===== src/rtl/accum5_pkg.sv =====
// Shared definitions for the accum5 stimulus sequencer: ALU mode codes, FSM states and
// the bit layout of an 18-bit program vector.
package accum5_pkg;

  localparam logic [3:0] MODE_ADD = 4'd0;
  localparam logic [3:0] MODE_SUB = 4'd1;
  localparam logic [3:0] MODE_CMP = 4'd2;
  localparam logic [3:0] MODE_AND = 4'd3;
  localparam logic [3:0] MODE_OR  = 4'd4;
  localparam logic [3:0] MODE_CPL = 4'd5;

  typedef enum logic [2:0] {
    StIdle,
    StIssue,
    StWait,
    StCheck,
    StDone
  } seq_state_e;

  // Vector word: {a, b, m, cin, exp_r, exp_of}
  localparam int unsigned VecW     = 18;
  localparam int unsigned AOff     = 14;
  localparam int unsigned BOff     = 10;
  localparam int unsigned MOff     = 6;
  localparam int unsigned CinOff   = 5;
  localparam int unsigned ExpROff  = 1;
  localparam int unsigned ExpOfOff = 0;

endpackage


===== src/rtl/accum5_prog_mem.sv =====
// Program store for the sequencer: DEPTH x 18-bit words, synchronous write, combinational read.
module accum5_prog_mem
  import accum5_pkg::*;
#(
  parameter int unsigned DEPTH = 16
) (
  input  logic                       clk_i,
  input  logic                       we_i,
  input  logic [$clog2(DEPTH)-1:0]   waddr_i,
  input  logic [VecW-1:0]            wdata_i,
  input  logic [$clog2(DEPTH)-1:0]   raddr_i,
  output logic [VecW-1:0]            rdata_o
);

  logic [VecW-1:0] mem_q [DEPTH];

  always_ff @(posedge clk_i) begin
    if (we_i) begin
      mem_q[waddr_i] <= wdata_i;
    end
  end

  assign rdata_o = mem_q[raddr_i];

endmodule


===== src/rtl/accum5_sequencer.sv =====
// Self-checking stimulus engine for the accum5 ALU: issues stored vectors and scores results.
// Build option: define ACCSEQ_STOP_ON_FAIL_EN to end a run at the first mismatch.
module accum5_sequencer
  import accum5_pkg::*;
#(
  parameter int unsigned DEPTH = 16,
  parameter int unsigned LAT   = 1
) (
  input  logic                       clk_i,
  input  logic                       reset_i,
  input  logic                       prog_we_i,
  input  logic [$clog2(DEPTH)-1:0]   prog_addr_i,
  input  logic [VecW-1:0]            prog_data_i,
  input  logic                       start_i,
  input  logic [$clog2(DEPTH):0]     len_i,
  output logic [3:0]                 a_o,
  output logic [3:0]                 b_o,
  output logic [3:0]                 m_o,
  output logic                       cin_o,
  input  logic [3:0]                 r_i,
  input  logic                       of_i,
  output logic                       busy_o,
  output logic                       done_o,
  output logic [$clog2(DEPTH):0]     pass_cnt_o,
  output logic [$clog2(DEPTH):0]     fail_cnt_o,
  output logic                       err_valid_o,
  output logic [$clog2(DEPTH)-1:0]   err_idx_o
);

  localparam int unsigned AW = $clog2(DEPTH);
  localparam int unsigned CW = AW + 1;
  localparam logic [2:0]  WaitInit = 3'(LAT - 1);

  seq_state_e      state_q;
  logic [AW-1:0]   idx_q;
  logic [CW-1:0]   len_q;
  logic [2:0]      wcnt_q;
  logic [3:0]      a_q, b_q, m_q;
  logic            cin_q, busy_q, done_q, err_valid_q;
  logic [CW-1:0]   pass_q, fail_q;
  logic [AW-1:0]   err_idx_q;

  logic [VecW-1:0] vec;
  logic            mem_we, match, last, stop;

  // Writes are locked out while a run is reading the program.
  assign mem_we = prog_we_i && (state_q == StIdle);

  accum5_prog_mem #(
    .DEPTH (DEPTH)
  ) u_prog_mem (
    .clk_i   (clk_i),
    .we_i    (mem_we),
    .waddr_i (prog_addr_i),
    .wdata_i (prog_data_i),
    .raddr_i (idx_q),
    .rdata_o (vec)
  );

  assign match = (r_i == vec[ExpROff +: 4]) && (of_i == vec[ExpOfOff]);
  assign last  = ({1'b0, idx_q} == (len_q - CW'(1)));
`ifdef ACCSEQ_STOP_ON_FAIL_EN
  assign stop  = last || !match;
`else
  assign stop  = last;
`endif

  always_ff @(posedge clk_i) begin
    if (reset_i) begin
      state_q     <= StIdle;
      idx_q       <= '0;
      len_q       <= '0;
      wcnt_q      <= '0;
      a_q         <= '0;
      b_q         <= '0;
      m_q         <= '0;
      cin_q       <= 1'b0;
      busy_q      <= 1'b0;
      done_q      <= 1'b0;
      pass_q      <= '0;
      fail_q      <= '0;
      err_valid_q <= 1'b0;
      err_idx_q   <= '0;
    end else begin
      done_q <= 1'b0;
      unique case (state_q)
        StIdle: begin
          if (start_i) begin
            len_q       <= len_i;
            pass_q      <= '0;
            fail_q      <= '0;
            err_valid_q <= 1'b0;
            err_idx_q   <= '0;
            idx_q       <= '0;
            busy_q      <= 1'b1;
            if (len_i == '0) begin
              state_q <= StDone;
              done_q  <= 1'b1;
            end else begin
              state_q <= StIssue;
            end
          end
        end
        StIssue: begin
          a_q     <= vec[AOff +: 4];
          b_q     <= vec[BOff +: 4];
          m_q     <= vec[MOff +: 4];
          cin_q   <= vec[CinOff];
          wcnt_q  <= WaitInit;
          state_q <= StWait;
        end
        StWait: begin
          if (wcnt_q == 3'd0) begin
            state_q <= StCheck;
          end else begin
            wcnt_q <= wcnt_q - 3'd1;
          end
        end
        StCheck: begin
          if (match) begin
            pass_q <= pass_q + CW'(1);
          end else begin
            fail_q <= fail_q + CW'(1);
            if (!err_valid_q) begin
              err_valid_q <= 1'b1;
              err_idx_q   <= idx_q;
            end
          end
          if (stop) begin
            state_q <= StDone;
            done_q  <= 1'b1;
          end else begin
            idx_q   <= idx_q + AW'(1);
            state_q <= StIssue;
          end
        end
        StDone: begin
          busy_q  <= 1'b0;
          state_q <= StIdle;
        end
        default: state_q <= StIdle;
      endcase
    end
  end

  assign a_o         = a_q;
  assign b_o         = b_q;
  assign m_o         = m_q;
  assign cin_o       = cin_q;
  assign busy_o      = busy_q;
  assign done_o      = done_q;
  assign pass_cnt_o  = pass_q;
  assign fail_cnt_o  = fail_q;
  assign err_valid_o = err_valid_q;
  assign err_idx_o   = err_idx_q;

endmodule


===== config.mk =====
export PLATFORM = ihp-sg13g2
export DESIGN_NAME = accum5_sequencer
export DESIGN_NICKNAME = d
export VERILOG_FILES = /design/src/rtl/accum5_pkg.sv /design/src/rtl/accum5_prog_mem.sv /design/src/rtl/accum5_sequencer.sv
export SDC_FILE = /design/constraint.sdc
export NUM_CORES = 1
export LEC_CHECK = 0
export BUFFER_PORTS_ARGS = -buffer_cell sg13g2_buf_2
export CAP_MARGIN = 10
export CORE_MARGIN = 20
export CORE_UTILIZATION = 45
export CTS_CLUSTER_DIAMETER = 80
export DETAILED_ROUTE_END_ITERATION = 16
export PLACE_DENSITY_LB_ADDON = 0.05
export SKIP_LAST_GASP = 1
export SLEW_MARGIN = 40
export SYNTH_ARGS = -nofsm -noshare
export SYNTH_HDL_FRONTEND = slang
export SYNTH_SLANG_ARGS = --single-unit

===== constraint.sdc =====
create_clock -name clk_i -period 3 [get_ports clk_i]
set_input_delay 0.15 -clock clk_i [delete_from_list [all_inputs] [get_ports clk_i]]
set_output_delay 0.15 -clock clk_i [all_outputs]
set_load 0.02 [all_outputs]

After elaboration in Yosys (flattened, before gate mapping)
Memories as Yosys holds them, arrays and structs flattened. A register that Yosys moved wholly into a read port is not among the register bits. Index checks and enable logic that the tools add are counted.

Flip-flop bits (word level): 45. RAM bits: 288. Bits of input ports: 36. Output and inout bits: 30. Word-level logic and storage cells: 81. Memories: 1.

$add $sub $neg: 5. Equal/unequal tests: 14. Muxes and demuxes: 31. Reductions and logical operators: 16.

Memories: u_prog_mem.mem_q (depth 16, width 18, rd ports 1, clocked after Yosys merged registers in 1, wr ports 1, line accum5_prog_mem.sv:15) `logic [VecW-1:0] mem_q [DEPTH];`.

Operator list (number): 4-bit 2-to-1 mux (6); 5-bit one-hot mux with 2 select lines (2); 4-bit one-hot mux with 2 select lines (2); 3-bit 2-to-1 mux (5); 5-bit 2-to-1 mux (3); 2-bit inequality test, second input constant (7); 3-bit one-hot mux with 4 select lines (1); 5-bit by 1-bit adder with 5-bit output, second input constant (2); 3-bit AND reduction (3); 1-bit 2-to-1 mux (8); 2-bit AND reduction (4); 3-bit by 2-bit == test with 1-bit output, second input constant (2); 3-bit zero test (2); 1-bit one-hot mux with 2 select lines (3); 3-bit one-hot mux with 2 select lines (1); 2-bit nonzero test (3); 4-bit by 5-bit == test with 1-bit output (1); 5-bit zero test (1); 5-bit by 1-bit subtractor with 5-bit output, second input constant (1); 4-bit by 1-bit adder with 4-bit output, second input constant (1); 4-bit == test (1); 4-bit AND reduction (1); 3-bit by 1-bit == test with 1-bit output, second input constant (1); 3-bit == test, second input constant (1); 3 further kinds (4).

Logic depth before layout (Yosys ltp)
Gate-level depths: netlist of the first run.

Depth in word-level cells: 6. Depth in mapped cells: 13. Mapped depth without buffers: 8.

Modules after synthesis
From an unflattened synthesis of the first run, not the netlist that was laid out.

Cell total of the unflattened synthesis: 1096. Area total of the unflattened synthesis: 28736.9 um2.

By module, submodules not included: accum5_prog_mem (times used 1, cells an instance 825, area each 24346.1 um2, seq. area each 14108.8 um2); accum5_sequencer (times used 1, cells an instance 271, area each 4390.8 um2, seq. area each 2204.5 um2).

Least setup slack after synthesis of the first run
OpenSTA, ideal clock, no wires.

Kind: register -> register. Start: register (tool-made name). End: register pass_q[4], in the netlist pass_cnt_o[4]. Setup time: 0.127 ns. Arrival: 1.590 ns. Required time: 2.873 ns. Path slack: 1.283 ns. Cell stages (with the launch flop): 13. Buffers on the path: 4. Clock period less this slack: 1.717 ns. Cell sequence: dfrbpq_1 buf_16 buf_16 mux4_1 mux2_1 xnor2_1 nand3_1 a221oi_1 buf_4 and3_1 buf_8 mux2_1 o21ai_1.

RTL lines: end signal, assigned (line accum5_sequencer.sv:121) `pass_q <= pass_q + CW'(1);`; end, declared (line accum5_sequencer.sv:40) `logic [CW-1:0] pass_q, fail_q;`.

==> flow_summary.json, run 1 <==
{
  "status": "completed",
  "cp-start-kind": "flip-flop",
  "io-pin-count": 66,
  "layout_setup_ws_ps": 690,
  "n_fill_cell": 3126,
  "cts_setup_buffers": 0,
  "wirelength_um": 51600,
  "cp_num_buf_inv": 2,
  "power.leakage_nw": 1980,
  "maxCapViolCount": 0,
  "worstMarginPinSlew_ps": 556,
  "clock-skew-final_ps": 9.45,
  "fin_crit_ps": 2310,
  "drt_iter0_markers": 253,
  "synthDistinctLibCells": 31,
  "overflow": 0,
  "max_slew_margin_pct": 77.8,
  "finalInstanceArea_um2": 33900,
  "start_util_pct": 46.3,
  "r2r_slack_ps": 690,
  "fp.dieArea_um2": 85300,
  "place_ws_ps": 696,
  "clock-root-buffer": "buf_8",
  "cp.depth": 10,
  "drtPass1Iterations": 4,
  "final_cell_mix": "dfrbpq_1 (337), tiehi (337), mux2_1 (300)",
  "irDropWorstVdd_v": 0.00632,
  "synth_seq_area_share_pct": 57.7,
  "cts-hold-fix-buffers": 5,
  "drive_gt1_share_pct": 8.55,
  "worstPathArrival_ps": 2500,
  "die_y_um": 292,
  "cts-resized-gates": 0,
  "worst_setup_hold_path_clk_slew_ps": 30,
  "insertedDiodeCount": 0,
  "cts_made_buffers": 52,
  "netlist_area_um2": 28600,
  "cts_buffer_depth": 3,
  "syn_inst": 1078,
  "max_freq_ghz": 0.433,
  "placed_cell_area_um2": 31300,
  "insertion_delay_ps": 320,
  "port-buffer-count": 65,
  "track_usage_pct": 7.89,
  "power_mw": 14.6,
  "rr_worst_depth": 10,
  "taps": 0,
  "worstSetupPathType": "reg -> reg",
  "area_growth_pct": 18.4,
  "maxSlewViolCount": 0,
  "cts_max_level": 3,
  "setup_viol_count_final": 0,
  "reg2reg_to": "pass_cnt_o[4]$_SDFFE_PP0P_",
  "avgRoutedWirePerCell_um": 33.2,
  "die_w_um": 292,
  "path_max_fanout": 8,
  "cts.sinks": 337,
  "cp-end-kind": "flip-flop",
  "power.density_nw_per_um2": 431,
  "min_path_type": "in -> reg",
  "crit_required_ps": 3190,
  "whs_ps": 35.1,
  "grt_max_degree": 9,
  "final_core_util_pct": 54.8,
  "rows": 65,
  "hold_violations": 0,
  "setup_tns_ps": 0,
  "finalCritPeriodShare_pct": 77.0,
  "rsz0062_at_grt": "no",
  "drtAntennaViolNets": 0,
  "antenna_found_initial": 0,
  "fin_cells": 1556,
  "slowest_delay_ps": 380,
  "grt_pass1_vias": 10100,
  "core-area_um2": 61800,
  "critical_path.top_delay_family": "buffers and inverters",
  "vias": 9218,
  "drc": 0,
  "routed_via_density": 5.92,
  "gp_congestion": 0.471,
  "critPathSlowestCell": "a221oi_1",
  "fin_nets": 1587,
  "ys_ff_latch": 337,
  "cts_tree": "done",
  "endpoint": "pass_cnt_o[4]$_SDFFE_PP0P_",
  "synth.avg_cell_area_um2": 26.5,
  "crit_path_cell_trace": "buf_1 > buf_1 > mux4_1 > mux2_1 > xnor2_1 > nand3_1 > a221oi_1 > and3_1 > mux2_1 > o21ai_1",
  "dp.cells": 1491,
  "synth-warning-count": 1,
  "hpwl_um": 37800,
  "grt_pass1_wl_um": 77000,
  "drv_fanout": 0
}
-- kinds of logic (layout without fill, tap and decap cells) --
kind of cell	Yosys count	in the layout	synth area share (%)
compound gates	56	56	1.86
xor+xnor	9	9	0.457
flops	337	337	57.7
other cells	1	337	0.0254
mux	386	386	30.5
buf+inv	121	263	4.39
simple gates	168	168	5.08
-- state kept, by name, indices dropped and copies added (netlist names), named ones only --
| register | flops |
|---|---|
| u_prog_mem.mem_q | 288 |
| idx_q | 4 |
| err_idx_o | 4 |
| state_q | 3 |
| err_valid_o | 1 |
| b_o | 4 |
| len_q | 5 |
| wcnt_q | 3 |
| m_o | 4 |
| cin_o | 1 |
| a_o | 4 |
| busy_o | 1 |
| done_o | 1 |
| pass_cnt_o | 5 |
| fail_cnt_o | 5 |
-- how the worst min path moves through the flow --
stage,endpoint,startpoint,cells after the start
floorplan,len_q[0]$_SDFFE_PP0P_,len_i[0],2
global placement,err_idx_o[0]$_SDFFE_PP0P_,err_idx_o[0]$_SDFFE_PP0P_,2
detailed placement,err_idx_o[3]$_SDFFE_PP0P_,err_idx_o[3]$_SDFFE_PP0P_,2
CTS,u_prog_mem.mem_q[4][10]$_DFFE_PP_,prog_data_i[10],2
global route,u_prog_mem.mem_q[1][12]$_DFFE_PP_,prog_data_i[12],2
finish,u_prog_mem.mem_q[0][6]$_DFFE_PP_,prog_data_i[6],2
-- synth_stat cells, drive strengths merged --
cell type	number	area (µm²)
dfrbpq	337	16500
mux2	300	5440
buf	111	1200
mux4	86	3280
nand2	57	414
a21oi	32	290
nor2	25	181
nand3	16	145
o21ai	16	145
nand2b	15	136
nor3	12	109
inv	10	56.2
nor2b	9	81.6
xnor2	9	131
and2	8	72.6
nand4	5	54.4
or4	5	72.6
a22oi	4	43.4
or3	4	50.8
and3	3	38.1
nand3b	3	38.1
nor4	3	32.7
or2	3	27.2
a21o	2	25.4
a221oi	2	29.0
tiehi	1	7.26
-- power by group --
part | internal, mW | switching (mW)
sequential | 8.25 | 0.559
clock | 2.58 | 1.34
combinational | 1.21 | 0.643
total | 12.0 | 2.54
-- worst reg2reg max path, stage delays in order (launching register included) --
cell      delay, ps
dfrbpq_1        300
buf_1           290
buf_1           210
mux4_1          170
mux2_1          130
xnor2_1          80
nand3_1          90
a221oi_1        380
and3_1          280
mux2_1          190
o21ai_1          80
-- layout make-up --
class | instances | area [µm²] | share of cell area [%]
repair buffers | 194 | 1590 | 4.71
inverters | 10 | 56.2 | 0.166
multi-input cells | 619 | 10800 | 32.0
flip-flops and latches | 337 | 16500 | 48.7
clock buffers | 58 | 2430 | 7.19
clock inverters | 1 | 7.26 | 0.0214
tie cells | 337 | 2450 | 7.22
-- layer usage --
metal | global-route usage, % | wire length [µm]
Metal5 | 0 | 12
Metal4 | 0.121 | 634
Metal3 | 13.2 | 23700
Metal2 | 18.8 | 27300
Power figures use the tool's default switching activity.
==> run 2: changes to the inputs <==
Clock period 3 ns to 2.13 ns, I/O delays scaled along.
==> run 2 against run 1 <==
First-iteration DRC count rose by 19%. Combinational power rose by 42%. Sequential cell count did not move. Wire length rose by 3.5%. Power rose by 41%. Via count rose by 0.34%. Clock power rose by 41%. Register-to-register slack got worse by 570 ps. Setup slack got worse by 570 ps.
==> flow_summary.json, run 2 (synthesis gave the netlist of run 1 again) <==
{
  "status": "completed",
  "worstPathArrival_ps": 2210,
  "insertion_delay_ps": 330,
  "cp.depth": 11,
  "drc": 0,
  "antenna_found_initial": 1,
  "cp-start-kind": "flip-flop",
  "slowest_delay_ps": 280,
  "io-pin-count": 66,
  "irDropWorstVdd_v": 0.00961,
  "fp.dieArea_um2": 85300,
  "vias": 9249,
  "fin_crit_ps": 2010,
  "largest_reg_flops": 288,
  "area_growth_pct": 20.1,
  "worst_setup_hold_path_clk_slew_ps": 30,
  "start_util_pct": 46.3,
  "critPathSlowestCell": "a221oi_1",
  "worstSetupPathType": "reg -> reg",
  "wl_metal2_um": 28500,
  "crit_required_ps": 2330,
  "clock-root-buffer": "buf_8",
  "layout_setup_ws_ps": 123,
  "drtAntennaViolNets": 0,
  "cts.sinks": 337,
  "clock-skew-final_ps": 13.2,
  "route.metal4.wl_um": 626,
  "drtPass1Iterations": 4,
  "fin_nets": 1610,
  "port-buffer-count": 65,
  "regMostFlops": "u_prog_mem.mem_q",
  "drive_gt1_share_pct": 10.0,
  "cp-end-kind": "flip-flop",
  "setup_viol_count_final": 0,
  "overflow": 0,
  "routed_via_density": 5.85,
  "cts_setup_buffers": 0,
  "die_w_um": 292,
  "path_max_fanout": 7,
  "max_slew_margin_pct": 77.9,
  "setup_tns_ps": 0,
  "rows": 65,
  "reg2reg_to": "fail_cnt_o[1]$_SDFFE_PP0P_",
  "maxCapViolCount": 0,
  "final_core_util_pct": 55.6,
  "grt_max_degree": 9,
  "cts_made_buffers": 52,
  "metal3_wirelength_um": 24300,
  "worstMarginPinSlew_ps": 554,
  "wirelength_um": 53400,
  "hold_violations": 0,
  "finalCritPeriodShare_pct": 94.2,
  "rr_worst_depth": 11,
  "crit_path_cell_trace": "buf_2 > mux4_1 > mux2_1 > mux2_1 > or2_1 > a221oi_1 > buf_1 > buf_1 > nor2b_1 > o21ai_1 > a21o_1",
  "max_freq_ghz": 0.498,
  "track_usage_pct": 8.22,
  "cp_num_buf_inv": 3,
  "top_layer": "Metal4",
  "power.density_nw_per_um2": 599,
  "final_cell_mix": "dfrbpq_1 (337), tiehi (337), mux2_1 (300)",
  "drv_fanout": 0,
  "place_ws_ps": 70.5,
  "cts_tree": "done",
  "rsz0062_at_grt": "no",
  "core-area_um2": 61800,
  "power_mw": 20.6,
  "hpwl_um": 39000,
  "insertedDiodeCount": 0,
  "gp_congestion": 0.469,
  "min_path_type": "in -> reg",
  "drt_iter0_markers": 301,
  "r2r_slack_ps": 120,
  "power.leakage_nw": 1950,
  "avgRoutedWirePerCell_um": 33.8,
  "placed_cell_area_um2": 31500,
  "die_y_um": 292,
  "maxSlewViolCount": 0,
  "taps": 0,
  "cts_max_level": 3,
  "critical_path.top_delay_family": "multiplexers",
  "finalInstanceArea_um2": 34400,
  "grt_pass1_vias": 10300,
  "cts_buffer_depth": 3,
  "grt_pass1_wl_um": 79800,
  "endpoint": "fail_cnt_o[1]$_SDFFE_PP0P_"
}
==> run 2: worst min path at each step <==
stage | startpoint | endpoint | slack (ps) | depth (start not counted)
CTS | prog_data_i[11] | u_prog_mem.mem_q[14][11]$_DFFE_PP_ | 0.5 | 2
global route | prog_data_i[2] | u_prog_mem.mem_q[9][2]$_DFFE_PP_ | 10 | 2
global placement | err_idx_o[0]$_SDFFE_PP0P_ | err_idx_o[0]$_SDFFE_PP0P_ | 280 | 2
detailed placement | wcnt_q[2]$_SDFFE_PP0P_ | wcnt_q[2]$_SDFFE_PP0P_ | 280 | 2
floorplan | len_i[0] | len_q[0]$_SDFFE_PP0P_ | 210 | 2
finish | prog_data_i[2] | u_prog_mem.mem_q[9][2]$_DFFE_PP_ | 30 | 2
==> run 2: power by group <==
part           internal, mW  switching (mW)
clock network          3.63            1.88
logic                  1.75           0.896
registers              11.6           0.793
total                  17.0            3.57
==> run 2: what timing repair did <==
| item | CTS | global route |
|---|---|---|
| endpoints found under the hold margin | 50 | 3 |
| gates resized for setup | 0 | 1 |
| hold buffers | 21 | 2 |
| setup endpoints to repair | 0 | 5 |
==> run 2: area by class of cell <==
class | count | area (µm²)
clock buffer | 58 | 2430
inverter | 10 | 56.2
clock inverter | 2 | 10.9
fill | 3166 | 27400
sequential | 337 | 16500
multi-input combinational | 619 | 10800
tie | 337 | 2450
timing repair buffer | 217 | 2070
==> run 2: worst register-to-register path, delay by kind of cell (launching register included) <==
kind,cells,stage delay (ps)
mux,3,520
compound gates,3,510
buf+inv,3,470
simple gates,2,200
flops,1,190
==> run 2: layer usage <==
metal,vias to the layer above,track usage (%)
Metal5,-,0
Metal4,0,0.0101
Metal3,53,13.7
Metal2,4264,19.8
Metal1,4932,-
==> run 2: stage by stage <==
stage | cells | hold slack (ps)
4_1_cts | 1578 | 0.450
5_1_grt | 1580 | 10.8
2_1_floorplan | 1414 | 212
6_report | 1580 | 34.1
3_5_place_dp | 1497 | 282
3_3_place_gp | 1497 | 278
